`config.mk`:
```
export PLATFORM = asap7
export DESIGN_NAME = pipe_register_chain
export DESIGN_NICKNAME = d
export VERILOG_FILES = /design/src/rtl/pipe_reg_pkg.sv /design/src/rtl/pipe_reg_stage.sv /design/src/rtl/pipe_register_chain.sv
export SDC_FILE = /design/constraint.sdc
export NUM_CORES = 1
export LEC_CHECK = 0
export BUFFER_PORTS_ARGS = -buffer_cell BUFx2_ASAP7_75t_R
export CORE_MARGIN = 2
export CORE_UTILIZATION = 35
export CORNER = WC
export CTS_CLUSTER_DIAMETER = 30
export DETAILED_ROUTE_END_ITERATION = 7
export PLACE_DENSITY_LB_ADDON = 0.1
export SYNTH_ARGS = -nofsm -noshare
export SYNTH_HDL_FRONTEND = slang
export SYNTH_SLANG_ARGS = --single-unit
```
`constraint.sdc`:
```
# times in ps, capacitances in fF
create_clock -name clk -period 540 [get_ports clk]
set_clock_uncertainty 15 [all_clocks]
set_input_delay 108 -clock clk [delete_from_list [all_inputs] [get_ports clk]]
set_output_delay 108 -clock clk [all_outputs]
set_load 2 [all_outputs]
```
`src/rtl/pipe_reg_pkg.sv`:
```
// Shared defaults and helpers for the elastic register chain.
// The stage struct describes one valid/data pair at the default width.
package pipe_reg_pkg;

    localparam int DEFAULT_WIDTH = 32;
    localparam int DEFAULT_DEPTH = 4;

    typedef struct packed {
        logic                     valid;
        logic [DEFAULT_WIDTH-1:0] data;
    } stage_t;

    // Bits needed to count 0..depth valid stages.
    function automatic int occ_width(input int depth);
        return $clog2(depth + 1);
    endfunction

endpackage

```
`src/rtl/pipe_reg_stage.sv`:
```
// One valid/data slot of the register chain; loads from upstream when adv is high.
// Build option PIPE_REG_DATA_RESET_EN also clears the data flops on reset and flush.
module pipe_reg_stage
    import pipe_reg_pkg::*;
#(
    parameter int WIDTH = DEFAULT_WIDTH
) (
    input  logic             clk,
    input  logic             rst_n,
    input  logic             flush,
    input  logic             adv,
    input  logic             up_valid,
    input  logic [WIDTH-1:0] up_data,
    output logic             valid,
    output logic [WIDTH-1:0] data
);

    logic             valid_reg;
    logic [WIDTH-1:0] data_reg;

    always_ff @(posedge clk) begin
        if (!rst_n || flush) begin
            valid_reg <= 1'b0;
        end else if (adv) begin
            valid_reg <= up_valid;
        end
    end

`ifdef PIPE_REG_DATA_RESET_EN
    always_ff @(posedge clk) begin
        if (!rst_n || flush) begin
            data_reg <= '0;
        end else if (adv) begin
            data_reg <= up_data;
        end
    end
`else
    // Data flops carry no reset; a flush leaves their contents untouched.
    always_ff @(posedge clk) begin
        if (adv && !flush) begin
            data_reg <= up_data;
        end
    end
`endif

    assign valid = valid_reg;
    assign data  = data_reg;

endmodule

```
`src/rtl/pipe_register_chain.sv`:
```
// Elastic DEPTH-stage register with valid/ready at both ends, flush and occupancy count.
// Build option PIPE_REG_DATA_RESET_EN clears stage data on reset and flush.
module pipe_register_chain
    import pipe_reg_pkg::*;
#(
    parameter int WIDTH = DEFAULT_WIDTH,
    parameter int DEPTH = DEFAULT_DEPTH,
    localparam int OCC_W = occ_width(DEPTH)
) (
    input  logic             clk,
    input  logic             rst_n,
    input  logic             flush,
    input  logic             in_valid,
    output logic             in_ready,
    input  logic [WIDTH-1:0] in_data,
    output logic             out_valid,
    input  logic             out_ready,
    output logic [WIDTH-1:0] out_data,
    output logic [OCC_W-1:0] occupancy
);

    localparam logic [OCC_W-1:0] OCC_ONE = OCC_W'(1);

    logic [DEPTH-1:0] adv;
    logic [DEPTH-1:0] v;
    logic [DEPTH-1:0] up_v;
    logic [WIDTH-1:0] d    [DEPTH];
    logic [WIDTH-1:0] up_d [DEPTH];
    logic             accept;
    logic             emit;
    logic [OCC_W-1:0] occ_reg;

    // A stage may move when the next one moves or when it holds nothing,
    // so bubbles are squeezed out; in_ready therefore depends on out_ready.
    always_comb begin
        adv            = '0;
        adv[DEPTH-1]   = out_ready | ~v[DEPTH-1];
        for (int k = DEPTH - 2; k >= 0; k--) begin
            adv[k] = adv[k+1] | ~v[k];
        end
    end

    assign in_ready = adv[0] & ~flush;
    assign accept   = in_valid & in_ready;
    assign emit     = out_valid & out_ready;

    genvar gi;
    generate
        for (gi = 0; gi < DEPTH; gi++) begin : g_stage
            if (gi == 0) begin : g_head
                assign up_v[gi] = accept;
                assign up_d[gi] = in_data;
            end else begin : g_body
                assign up_v[gi] = v[gi-1];
                assign up_d[gi] = d[gi-1];
            end

            pipe_reg_stage #(
                .WIDTH (WIDTH)
            ) u_stage (
                .clk      (clk),
                .rst_n    (rst_n),
                .flush    (flush),
                .adv      (adv[gi]),
                .up_valid (up_v[gi]),
                .up_data  (up_d[gi]),
                .valid    (v[gi]),
                .data     (d[gi])
            );
        end
    endgenerate

    // Tracks popcount(v) incrementally; flush wins over any same-cycle emit.
    always_ff @(posedge clk) begin
        if (!rst_n || flush) begin
            occ_reg <= '0;
        end else if (accept && !emit) begin
            occ_reg <= occ_reg + OCC_ONE;
        end else if (emit && !accept) begin
            occ_reg <= occ_reg - OCC_ONE;
        end
    end

    assign out_valid = v[DEPTH-1];
    assign out_data  = d[DEPTH-1];
    assign occupancy = occ_reg;

endmodule

```
Word-level counts from Yosys, hierarchy flattened

Cells that the tools add are included.
Widths: inputs -> output; s select.

$add $sub $neg: 2
Reduce and logical (&&, ||, !) cells: 12
Multiplexer cells: 2
Bitwise gates (word level): 12

Operators with widths:

| operator            | count |
|---|---|
| $logic_and 1x1->1   | 6 |
| $mux 3              | 2 |
| $not 1->1           | 5 |
| $logic_not 1->1     | 4 |
| $or 1x1->1          | 4 |
| $add 3x1->3 const B | 1 |
| $and 1x1->1         | 3 |
| $sub 3x1->3 const B | 1 |
| $reduce_bool 2->1   | 1 |
| $logic_or 1x1->1    | 1 |

Register bits: 135
Word-level logic and storage cells: 37
Output and inout bits: 37

Logic depth before layout (Yosys ltp)

Gate-level depths: netlist of run 1.

Word-level depth: 11
Depth in mapped cells: 8
Gate-level depth less buffers: 7

Hierarchy

Synthesis of run 1 repeated with hierarchy kept, for this count alone.

Cells, all modules: 622
Area total of the unflattened synthesis: 80.569 um2

By module, submodules not included:

| module              | instances | area an instance (um2) | sequential area each (um2) | cells each |
|---|---|---|---|---|
| pipe_reg_stage      | 4         | 18.983                 | 9.623                      | 145 |
| pipe_register_chain | 1         | 4.636                  | 0.875                      | 42 |

Worst setup path before layout of run 1

Ideal clock, no wire load.

Path type: input-to-reg
From: in out_ready
To: reg occ_reg[1], in the netlist occupancy[1]
Buffers on the path: 1
Stages: 7
Setup slack: 38.0 ps
Data arrival time: 457.9 ps
Cell sequence: BUFx6f -> OR5x1 -> NAND3x1 -> AO21x1 -> FAx1 -> NAND3x1 -> AND3x2

Longest elaborated chain between the ends: 9

Ends and longest elaborated chain:

| item                               | line                      | RTL |
|---|---|---|
| from (decl)                        | pipe_register_chain.sv:17 | `input logic out_ready,` |
| $or 1x1->1                         | pipe_register_chain.sv:37 | `adv[DEPTH-1] = out_ready \| ~v[DEPTH-1];` |
| $or 1x1->1 (3 in a row)            | pipe_register_chain.sv:39 | `adv[k] = adv[k+1] \| ~v[k];` |
| $and 1x1->1                        | pipe_register_chain.sv:43 | `assign in_ready = adv[0] & ~flush;` |
| $and 1x1->1                        | pipe_register_chain.sv:44 | `assign accept = in_valid & in_ready;` |
| $logic_not 1->1                    | pipe_register_chain.sv:79 | `end else if (emit && !accept) begin` |
| $logic_and 1x1->1                  | pipe_register_chain.sv:79 |  |
| $reduce_bool 2->1 (no source line) | -                         |  |
| to (signal assigned)               | pipe_register_chain.sv:78 | `occ_reg <= occ_reg + OCC_ONE;` |
| to (signal assigned)               | pipe_register_chain.sv:80 | `occ_reg <= occ_reg - OCC_ONE;` |
| to (decl)                          | pipe_register_chain.sv:31 | `logic [OCC_W-1:0] occ_reg;` |

Several ways; a longest one is shown, not always the timed one.
A chain may end at the register's enable or synchronous reset.

Worst setup path in the final report of run 1

From: reg g_stage[3].u_stage.valid_reg
To: out in_ready

Longest elaborated chain between the ends: 6

Ends and longest elaborated chain:

| item                    | line                      | RTL |
|---|---|---|
| from (decl)             | pipe_reg_stage.sv:18      | `logic valid_reg;` |
| from (signal assigned)  | pipe_reg_stage.sv:25      | `valid_reg <= up_valid;` |
| $not 1->1               | pipe_register_chain.sv:37 |  |
| $or 1x1->1              | pipe_register_chain.sv:37 |  |
| $or 1x1->1 (3 in a row) | pipe_register_chain.sv:39 |  |
| $and 1x1->1             | pipe_register_chain.sv:43 |  |
| to (decl)               | pipe_register_chain.sv:14 | `output logic in_ready,` |

No other way between the ends.

==> results of run 1 <==
-- through the flow --
step	cell area, um2	worst slack [ps]
after detailed placement	79.58	42.86
final	86.31	17.39
after CTS	85.22	4.397
after global routing	86.31	0.2462
after floorplan	75.51	37.97
after global placement	79.58	51.37
-- logic make-up after synthesis --
kind of cell,after synthesis
AOI/OAI and AO/OA,140
adders and majority gates,1
and+or+nand+nor,149
DFF,135
buffers and inverters,106
-- critical path, cell delays in order (launching register included) --
cell	delay (ps)
DFFHQNx1	83
OR5x1	84
BUFx2	44
AND2x4	32
BUFx2	34
-- layer usage --
metal / wire, um / global-route usage (%) / vias to the layer above
M2: 497 / 8.807 / 2067
M3: 512 / 7.618 / 111
M4: 69 / 1.893 / 64
M6: 0 / 0 / 0
M7: 0 / 0 / -
M1: - / - / 1809
M5: 79 / 2.340 / 0
-- what timing repair did --
item / 4_1_cts / 5_1_grt
setup buffers: 1 / 1
hold buffers: 1 / 14
setup endpoints to repair: 1 / 1
hold endpoints to repair: 1 / 14
pin swaps: 0 / 0
-- final cells by class --
class	count	area [um2]
fill	1082	123.1
sequential	135	39.37
multi-input combinational	290	28.75
timing repair buffer	103	7.757
clock buffer	24	4.826
tap	106	3.091
inverter	42	1.852
clock inverter	8	0.6707
-- power by group through the flow --
stage	combinational [W]	clock [W]	sequential, W
floorplan	0.0000698	0	0.000291
global placement	0.0000769	0	0.000293
detailed placement	0.0000779	0	0.000293
CTS	0.0000782	0.000247	0.000286
global route	0.0000832	0.000255	0.000287
finish	0.0000778	0.000243	0.000286
-- worst min path at each step --
stage	startpoint	to	slack [ps]	cells past startpoint
2_1_floorplan	g_stage[0].u_stage.valid	g_stage[1].u_stage.valid	59	1
3_3_place_gp	g_stage[0].u_stage.valid	g_stage[1].u_stage.valid	62	1
3_5_place_dp	g_stage[0].u_stage.valid	g_stage[1].u_stage.valid	62	1
4_1_cts	in_data[3]	g_stage[0].u_stage.data[3]	0.08	2
5_1_grt	in_data[8]	g_stage[0].u_stage.data[8]	0.4	2
6_report	in_data[0]	g_stage[0].u_stage.data[0]	8	2
-- Yosys cell counts --
library cell and n:
OA211x2 3, INVx1 42, OA21x2 35, DFFHQNx1 135
BUFx2 55, OR2x2 1, NOR2x1 35, AND3x2 1
BUFx12f 3, AND4x1 3, OR4x1 2, AO21x2 20
AND2x2 33, NOR3x1 1, BUFx6f 3, BUFx3 1
FAx1 1, AO32x1 1, NAND2x1 35, NAND3x1 2
BUFx4f 2, AND3x1 34, AND2x4 1, AOI21x1 67
OR5x1 1, AO21x1 14
==> metrics, run 1 <==
XOR/XNOR Fraction of Synth Area=0%; final setup violating endpoints=0; vias in the first global route=3862; first-pass GRT wire length=1.870 mm; r2r endpoint=occupancy[1]; Pleak=975.8 nW; Worst Hold Slack=7.941 ps; total CTS buffers=17; RSZ-0062 raised after global routing=false; area delta synth->final=14.31%; commonest non-fill, non-tap cell in the layout=DFFHQNx1; 1st-pass router iterations=2; Clock Path Buffers=2; Total Routing Usage GR=4.181%; switching share of power=23.90%; Tightest Pin Transition=167.3 ps; FF-to-FF Start=g_stage[3].u_stage.valid; synthesis-stage register bit count=135; Nets=627; Row Count=53; Power, Total=0.0006063 W; post-synth cell types=26; DR WL/cell=1.636 um; internal power=0.0004604 W; PwrDens=7024 nW/um2; Ports=74; top area cells in the synthesized netlist=DFFHQNx1 52%, AOI21x1 10%, BUFx2 5.3%, OA21x2 4.7%, NAND2x1 4.1%; sum of negative setup slack=0 ps; Clock Power Share=40.0%; clock latency on the worst-skew pair=121 ps; core area=209.4 um2; max FFs per register=128; Ys Warns=1; initial DRC count=70; Mapped Cells=531; total wire length=1.158 mm; area fraction of the dominant cell type after synthesis=52.13%; share of cells above drive strength 1=38.21%; Seq/Total Area, Yosys=52.13%; Gate power share=12.8%; Final ANT Viol Nets=0; critical path endpoint=in_ready; critical path required time=417 ps; fin cells=708; Adder-Cell Fraction of Synth Area=0.2703%; critical-path maximum fanout=4; Flop pwr share=47.1%; FMAX=1913 MHz; Max-Cap Viols=0; CTS tree=done; Worst Reg-to-Reg Cells=6; peak supply drop=1.737 mV; Root Driver=BUFx4; placed cells=659; most frequent cells in the layout=135 x DFFHQNx1, 98 x BUFx2, 67 x AOI21x1; HP Class=primary input to flop; clock sink count=135; crit path DAT=400 ps; Mapped Avg Cell Area=0.1422 um2; Switch Pwr=0.0001449 W; DP HPWL=883 um; max_slew headroom=47.73%; DIE HEIGHT=18.69 um; Fin. Hold Viols=0; Tcrit/Tclk final=96.78%; Yosys top cell by area=DFFHQNx1; WS Path Type=flop to primary output; Setup crit end kind=primary output; Initial Util=36.06%; H-tree depth=4; die width=18.69 um; Tmin final=522.6 ps; gpl congestion=0.5244; Slew Viols, Final=0; CP startpoint=g_stage[3].u_stage.valid; via count=4051; post-synthesis simple-gate area fraction=17.78%; Synth Net Count=569; largest family of logic cells by synthesized area=compound AO/OA/AOI/OAI gates; number of gates resized after cts=0; outcome=complete, no violations; Compound-Gate Fraction of Synth Area=20.02%; final core utilization=41.22%; IO buf count=73; R2R setup slack=105 ps; clock-pin slew on the worst setup and hold paths=23 ps; number of remaining DRC errors=0; # diodes=0; Die Area=349.2 um2; total gr overflow=0; mapped cell area=75.51 um2; largest net degree at the start of global routing=41; Vias/cell=5.722; Startpoint Class=flop
No activity file was read; power rests on OpenSTA's default activity.
==> run 2, diff against run 1 <==
--- a/config.mk
+++ b/config.mk
@@ -6,6 +6,8 @@
 export NUM_CORES = 1
 export LEC_CHECK = 0
 export BUFFER_PORTS_ARGS = -buffer_cell BUFx2_ASAP7_75t_R
+export CELL_PAD_IN_SITES_DETAIL_PLACEMENT = 1
+export CELL_PAD_IN_SITES_GLOBAL_PLACEMENT = 1
 export CORE_MARGIN = 2
 export CORE_UTILIZATION = 35
 export CORNER = WC
==> run 2 against run 1 <==
Final area rose by 2.0%. Critical endpoint unchanged. Sequential power about the same. Register-to-register slack lost 39 ps. Setup slack gained 0.61 ps. Cell count grew 1.7%. Largest power group unchanged. Largest cell class unchanged.
==> metrics, run 2 (synthesis results as in run 1) <==
CTS tree=done; Total Routing Usage GR=4.458% (+0.28 points); vias in the first global route=4033 (+4.4%); Final ANT Viol Nets=0 (unchanged); fin cells=720 (+1.7%); core area=209.4 um2 (unchanged); total gr overflow=0 (unchanged); CP max stage delay=81 ps (-3 ps); Slowest-stage cell, CP=DFFHQNx1; 1st-pass router iterations=2 (unchanged); HP Class=primary input to flop; Row Count=53 (unchanged); total CTS buffers=17 (unchanged); sequential cell area=39.37 um2 (unchanged); critical-path maximum fanout=4 (unchanged); max_slew headroom=35.51% (-12 points); area delta synth->final=16.64%; Ports=74 (unchanged); critical path required time=417 ps (about the same); PwrDens=7291 nW/um2 (+3.8%); clock-pin slew on the worst setup and hold paths=23 ps (about the same); routed wl M4=93 um (+35%); die width=18.69 um (unchanged); # diodes=0 (unchanged); H-tree depth=4 (unchanged); first-pass GRT wire length=2.000 mm (+7.0%); Nets=639 (+1.9%); WS Path Type=flop to primary output; Tcrit/Tclk final=96.67% (-0.11 points); sum of negative setup slack=0 ps (unchanged); share of cells above drive strength 1=39.41% (+1.2 points); peak supply drop=1.950 mV (+12%); DP HPWL=863.9 um (-2.2%); Tightest Pin Transition=206.4 ps (+39.10 ps); Tmin final=522.0 ps (-0.6102 ps); initial DRC count=70 (unchanged); M3 routed WL=522 um (+2.0%); Fin. Hold Viols=0 (unchanged); clock latency on the worst-skew pair=123 ps (+2 ps); RSZ-0062 raised after global routing=false; dpl cell area=79.45 um2 (-0.16%); crit path DAT=399 ps (about the same); most frequent cells in the layout=135 x DFFHQNx1, 109 x BUFx2, 67 x AOI21x1; Max-Cap Viols=0 (unchanged); commonest non-fill, non-tap cell in the layout=DFFHQNx1; final setup violating endpoints=0 (unchanged); placed cells=657 (-0.30%); DR WL/cell=1.693 um (+3.5%); crit-path cells=OR5x1, BUFx2, AND2x6, BUFx2; max FFs per register=128 (unchanged); FMAX=1916 MHz (+0.12%); Pleak=1010 nW (+3.5%); Setup crit end kind=primary output; Multi-input gate area=28.78 um2 (+0.10%); Power, Total=0.0006422 W (+5.9%); M2 WL=543 um (+9.3%); Startpoint Class=flop; Clock Path Buffers=2 (unchanged); filler cell count=1236 (+14%); Slew Viols, Final=0 (unchanged); Die Area=349.2 um2 (unchanged); DR top layer=M5; Vias/cell=5.710 (-0.21%); Root Driver=BUFx4; Worst Hold Slack=9.418 ps (+1.477 ps); largest net degree at the start of global routing=65 (+59%); gpl congestion=0.5055 (-3.6%); Final Cell Area=88.08 um2 (+2.0%); via count=4111 (+1.5%); DIE HEIGHT=18.69 um (unchanged); IO buf count=73 (unchanged); number of remaining DRC errors=0 (unchanged); total wire length=1.219 mm (+5.3%); clock sink count=135 (unchanged); outcome=complete, no violations; Worst path most repeated cell=BUFx2; Initial Util=36.06% (unchanged)
[run 2: cell count changes in the layout (fill, tap and decap cells not counted), moves of 2 or more]
cell and change:
BUFx2 +11, BUFx24 +2, BUFx4f -2, INVx5 -2, INVx6 +3
[run 2: path summary, 6_finish.rpt]
kind	start	slack, ps	to	cells past startpoint
worst max-delay path	g_stage[3].u_stage.valid	18	in_ready	4
worst min-delay path	in_data[13]	9	g_stage[0].u_stage.data[13]	2
worst max register to register	g_stage[3].u_stage.valid	66	g_stage[0].u_stage.data[6]	7
worst min register to register	g_stage[1].u_stage.data[13]	61	g_stage[1].u_stage.data[13]	1
[run 2: power breakdown]
part | internal [W] | total, W | leakage, nW | switching, W
clock | 0.000179 | 0.000278 | 131 | 0.0000983
sequential | 0.000269 | 0.000286 | 427 | 0.0000166
combinational | 0.0000419 | 0.0000788 | 452 | 0.0000364
total | 0.000490 | 0.000642 | 1010 | 0.000151
[run 2: what timing repair did]
| action | in CTS | in global routing |
|---|---|---|
| hold buffers | 7 | 20 |
| setup buffers | 4 | 0 |
| setup endpoints to repair | 1 | 0 |
| endpoints found under the hold margin | 7 | 20 |
| gates resized for setup | 1 | 0 |
[run 2: critical path, delay by kind of cell (launching register included)]
| family | cells | cell delay (ps) |
|---|---|---|
| flops | 1 | 81 |
| simple gates | 2 | 118 |
| buf+inv | 2 | 76 |
[run 2: per-layer routing]
layer | vias up | GRT usage [%]
M7 | - | 0
M6 | 0 | 0
M5 | 0 | 1.912
M4 | 51 | 2.715
M3 | 126 | 7.730
M2 | 2102 | 9.745
M1 | 1832 | -
[run 2: cell type report]
| cell class | count | area share, % |
|---|---|---|
| tap | 106 | 3.509 |
| multi-input combinational | 290 | 32.68 |
| inverter | 42 | 2.102 |
| sequential | 135 | 44.69 |
| clock inverter | 9 | 0.9270 |
| timing repair buffer | 115 | 9.816 |
| clock buffer | 23 | 6.274 |
[run 2: per-stage QoR]
stage | util [%] | setup WS, ps
detailed placement | 37.94 | 48.56
CTS | 41.36 | 17.08
global placement | 37.94 | 51.32
global route | 42.06 | 1.454
floorplan | - | 37.97
finish | 42.06 | 18.00
==> run 3, diff against run 2 <==
--- a/config.mk
+++ b/config.mk
@@ -9,7 +9,7 @@
 export CELL_PAD_IN_SITES_DETAIL_PLACEMENT = 1
 export CELL_PAD_IN_SITES_GLOBAL_PLACEMENT = 1
 export CORE_MARGIN = 2
-export CORE_UTILIZATION = 35
+export CORE_UTILIZATION = 47
 export CORNER = WC
 export CTS_CLUSTER_DIAMETER = 30
 export DETAILED_ROUTE_END_ITERATION = 7
==> run 3 against run 2 <==
First-iteration DRC count unchanged. Register-to-register slack improved by 12 ps. Combinational power down 2%. Final area fell by 3.2%. Global-route usage increased by 0.83 points. Core utilization rose by 12 points. Critical path depth unchanged. Largest power group unchanged.
==> metrics, run 3 (synthesis results as in run 1) <==
outcome=complete, no violations; Slew Viols, Final=0 (unchanged); crit path DAT=399 ps (about the same); H-tree depth=4 (unchanged); core area=156.3 um2 (-25%); Root Driver=BUFx4; DP HPWL=875.8 um (+1.4%); Row Count=46 (-13%); initial DRC count=70 (unchanged); via count=4070 (-1.0%); Fin. Hold Viols=0 (unchanged); share of cells above drive strength 1=38.00% (-1.4 points); number of gates resized after cts=0 (-1); max_slew headroom=18.70% (-17 points); area delta synth->final=12.86%; DR WL/cell=1.640 um (-3.1%); clock latency on the worst-skew pair=121 ps (-2 ps); critical-path maximum fanout=4 (unchanged); FMAX=1914 MHz (about the same); max FFs per register=128 (unchanged); clock sink count=135 (unchanged); final core utilization=54.53% (+12 points); Vias/cell=5.882 (+3.0%); switching share of power=23.20% (-0.35 points); Clock Path Buffers=2 (unchanged); filler cell count=1043 (-16%); Gate power share=13.4% (+1.1 points); CTS tree=done; final setup violating endpoints=0 (unchanged); sequential cell area=39.37 um2 (unchanged); Tmin final=522.4 ps (+0.3981 ps); Clock Power Share=37.3% (-5.9 points); vias in the first global route=4165 (+3.3%); Total Routing Usage GR=5.289% (+0.83 points); critical path required time=417 ps (about the same); first-pass GRT wire length=1.926 mm (-3.7%); PwrDens=6806 nW/um2 (-6.7%); largest net degree at the start of global routing=41 (-37%); peak supply drop=2.031 mV (+4.1%); total CTS buffers=17 (unchanged); internal power=0.0004445 W (-9.3%); Max-Cap Viols=0 (unchanged); Final ANT Viol Nets=0 (unchanged); 1st-pass router iterations=4 (+2); Initial Util=48.32% (+12 points); gpl congestion=0.5286 (+4.6%); Startpoint Class=flop; clock-pin slew on the worst setup and hold paths=21 ps (-2 ps); IO buf count=73 (unchanged); Flop pwr share=49.3% (+4.8 points); # diodes=0 (unchanged); Power, Total=0.0005800 W (-9.7%); WS Path Type=flop to primary output; Setup crit end kind=primary output; dpl cell area=79.21 um2 (-0.29%); number of remaining DRC errors=0 (unchanged); Pleak=960.1 nW (-4.9%); Switch Pwr=0.0001346 W (-11%); most frequent cells in the layout=135 x DFFHQNx1, 102 x BUFx2, 67 x AOI21x1; RSZ-0062 raised after global routing=false; Multi-input gate area=28.75 um2 (-0.10%); Nets=628 (-1.7%); commonest non-fill, non-tap cell in the layout=DFFHQNx1; Tightest Pin Transition=260.2 ps (+53.79 ps); sum of negative setup slack=0 ps (unchanged); total gr overflow=0 (unchanged); die width=16.68 um (-11%); Ports=74 (unchanged); total wire length=1.135 mm (-6.9%); Tcrit/Tclk final=96.74% (about the same); Die Area=278.1 um2 (-20%); HP Class=primary input to flop; Final Cell Area=85.22 um2 (-3.2%); DIE HEIGHT=16.68 um (-11%)
-- run 3: cell types whose count changed in the layout (fill, tap and decap cells not counted), sizes merged --
cell / before / now
BUF: 138 / 132
INV: 51 / 43
-- run 3: path summary, 6_finish.rpt --
path | start | endpoint | slack (ps) | cells after the start
min | in_data[11] | g_stage[0].u_stage.data[11] | 9 | 2
min reg2reg | g_stage[0].u_stage.valid | g_stage[1].u_stage.valid | 61 | 1
max reg2reg | g_stage[0].u_stage.valid | occupancy[1] | 78 | 7
max | g_stage[0].u_stage.valid | in_ready | 18 | 4
-- run 3: area by class of cell --
type,instances,share of cell area [%]
Sequential cell,135,46.19
Multi-Input combinational cell,290,33.74
Timing Repair Buffer,104,9.153
Clock buffer,28,5.509
Tap cell,92,3.148
Inverter,42,2.173
Clock inverter,1,0.08554
-- run 3: layer usage --
metal,vias up,routed length [um],GRT usage [%]
M1,1807,-,-
M2,2067,451,10.24
M3,125,517,9.967
M4,69,88,2.950
M5,2,77,2.913
M6,0,0,0
M7,-,0,0
-- run 3: worst max-delay path: stages, from the launching register on --
cell,delay [ps]
DFFHQNx1,88
OR5x1,81
BUFx2,42
AND2x4,32
BUFx2,34
-- run 3: stage by stage --
stage	instances	setup slack, ps	hold slack, ps
after floorplan	531	37.97	59.32
after global placement	646	51.90	61.62
after detailed placement	646	42.58	62.76
after CTS	677	2.196	0.04427
after global routing	692	1.556	0.1967
final	692	17.60	9.146
-- run 3: repair_timing --
action,4_1_cts,5_1_grt
setup endpoints to repair,0,1
setup buffers,0,2
hold buffers,2,13
hold endpoints to repair,2,13
-- run 3: power by group through the flow --
stage	Clock [W]	Sequential [W]	Combinational, W
after floorplan	0	0.000291	0.0000698
after global placement	0	0.000293	0.0000763
after detailed placement	0	0.000293	0.0000775
after CTS	0.000221	0.000286	0.0000780
after global routing	0.000228	0.000288	0.0000832
final	0.000216	0.000286	0.0000776
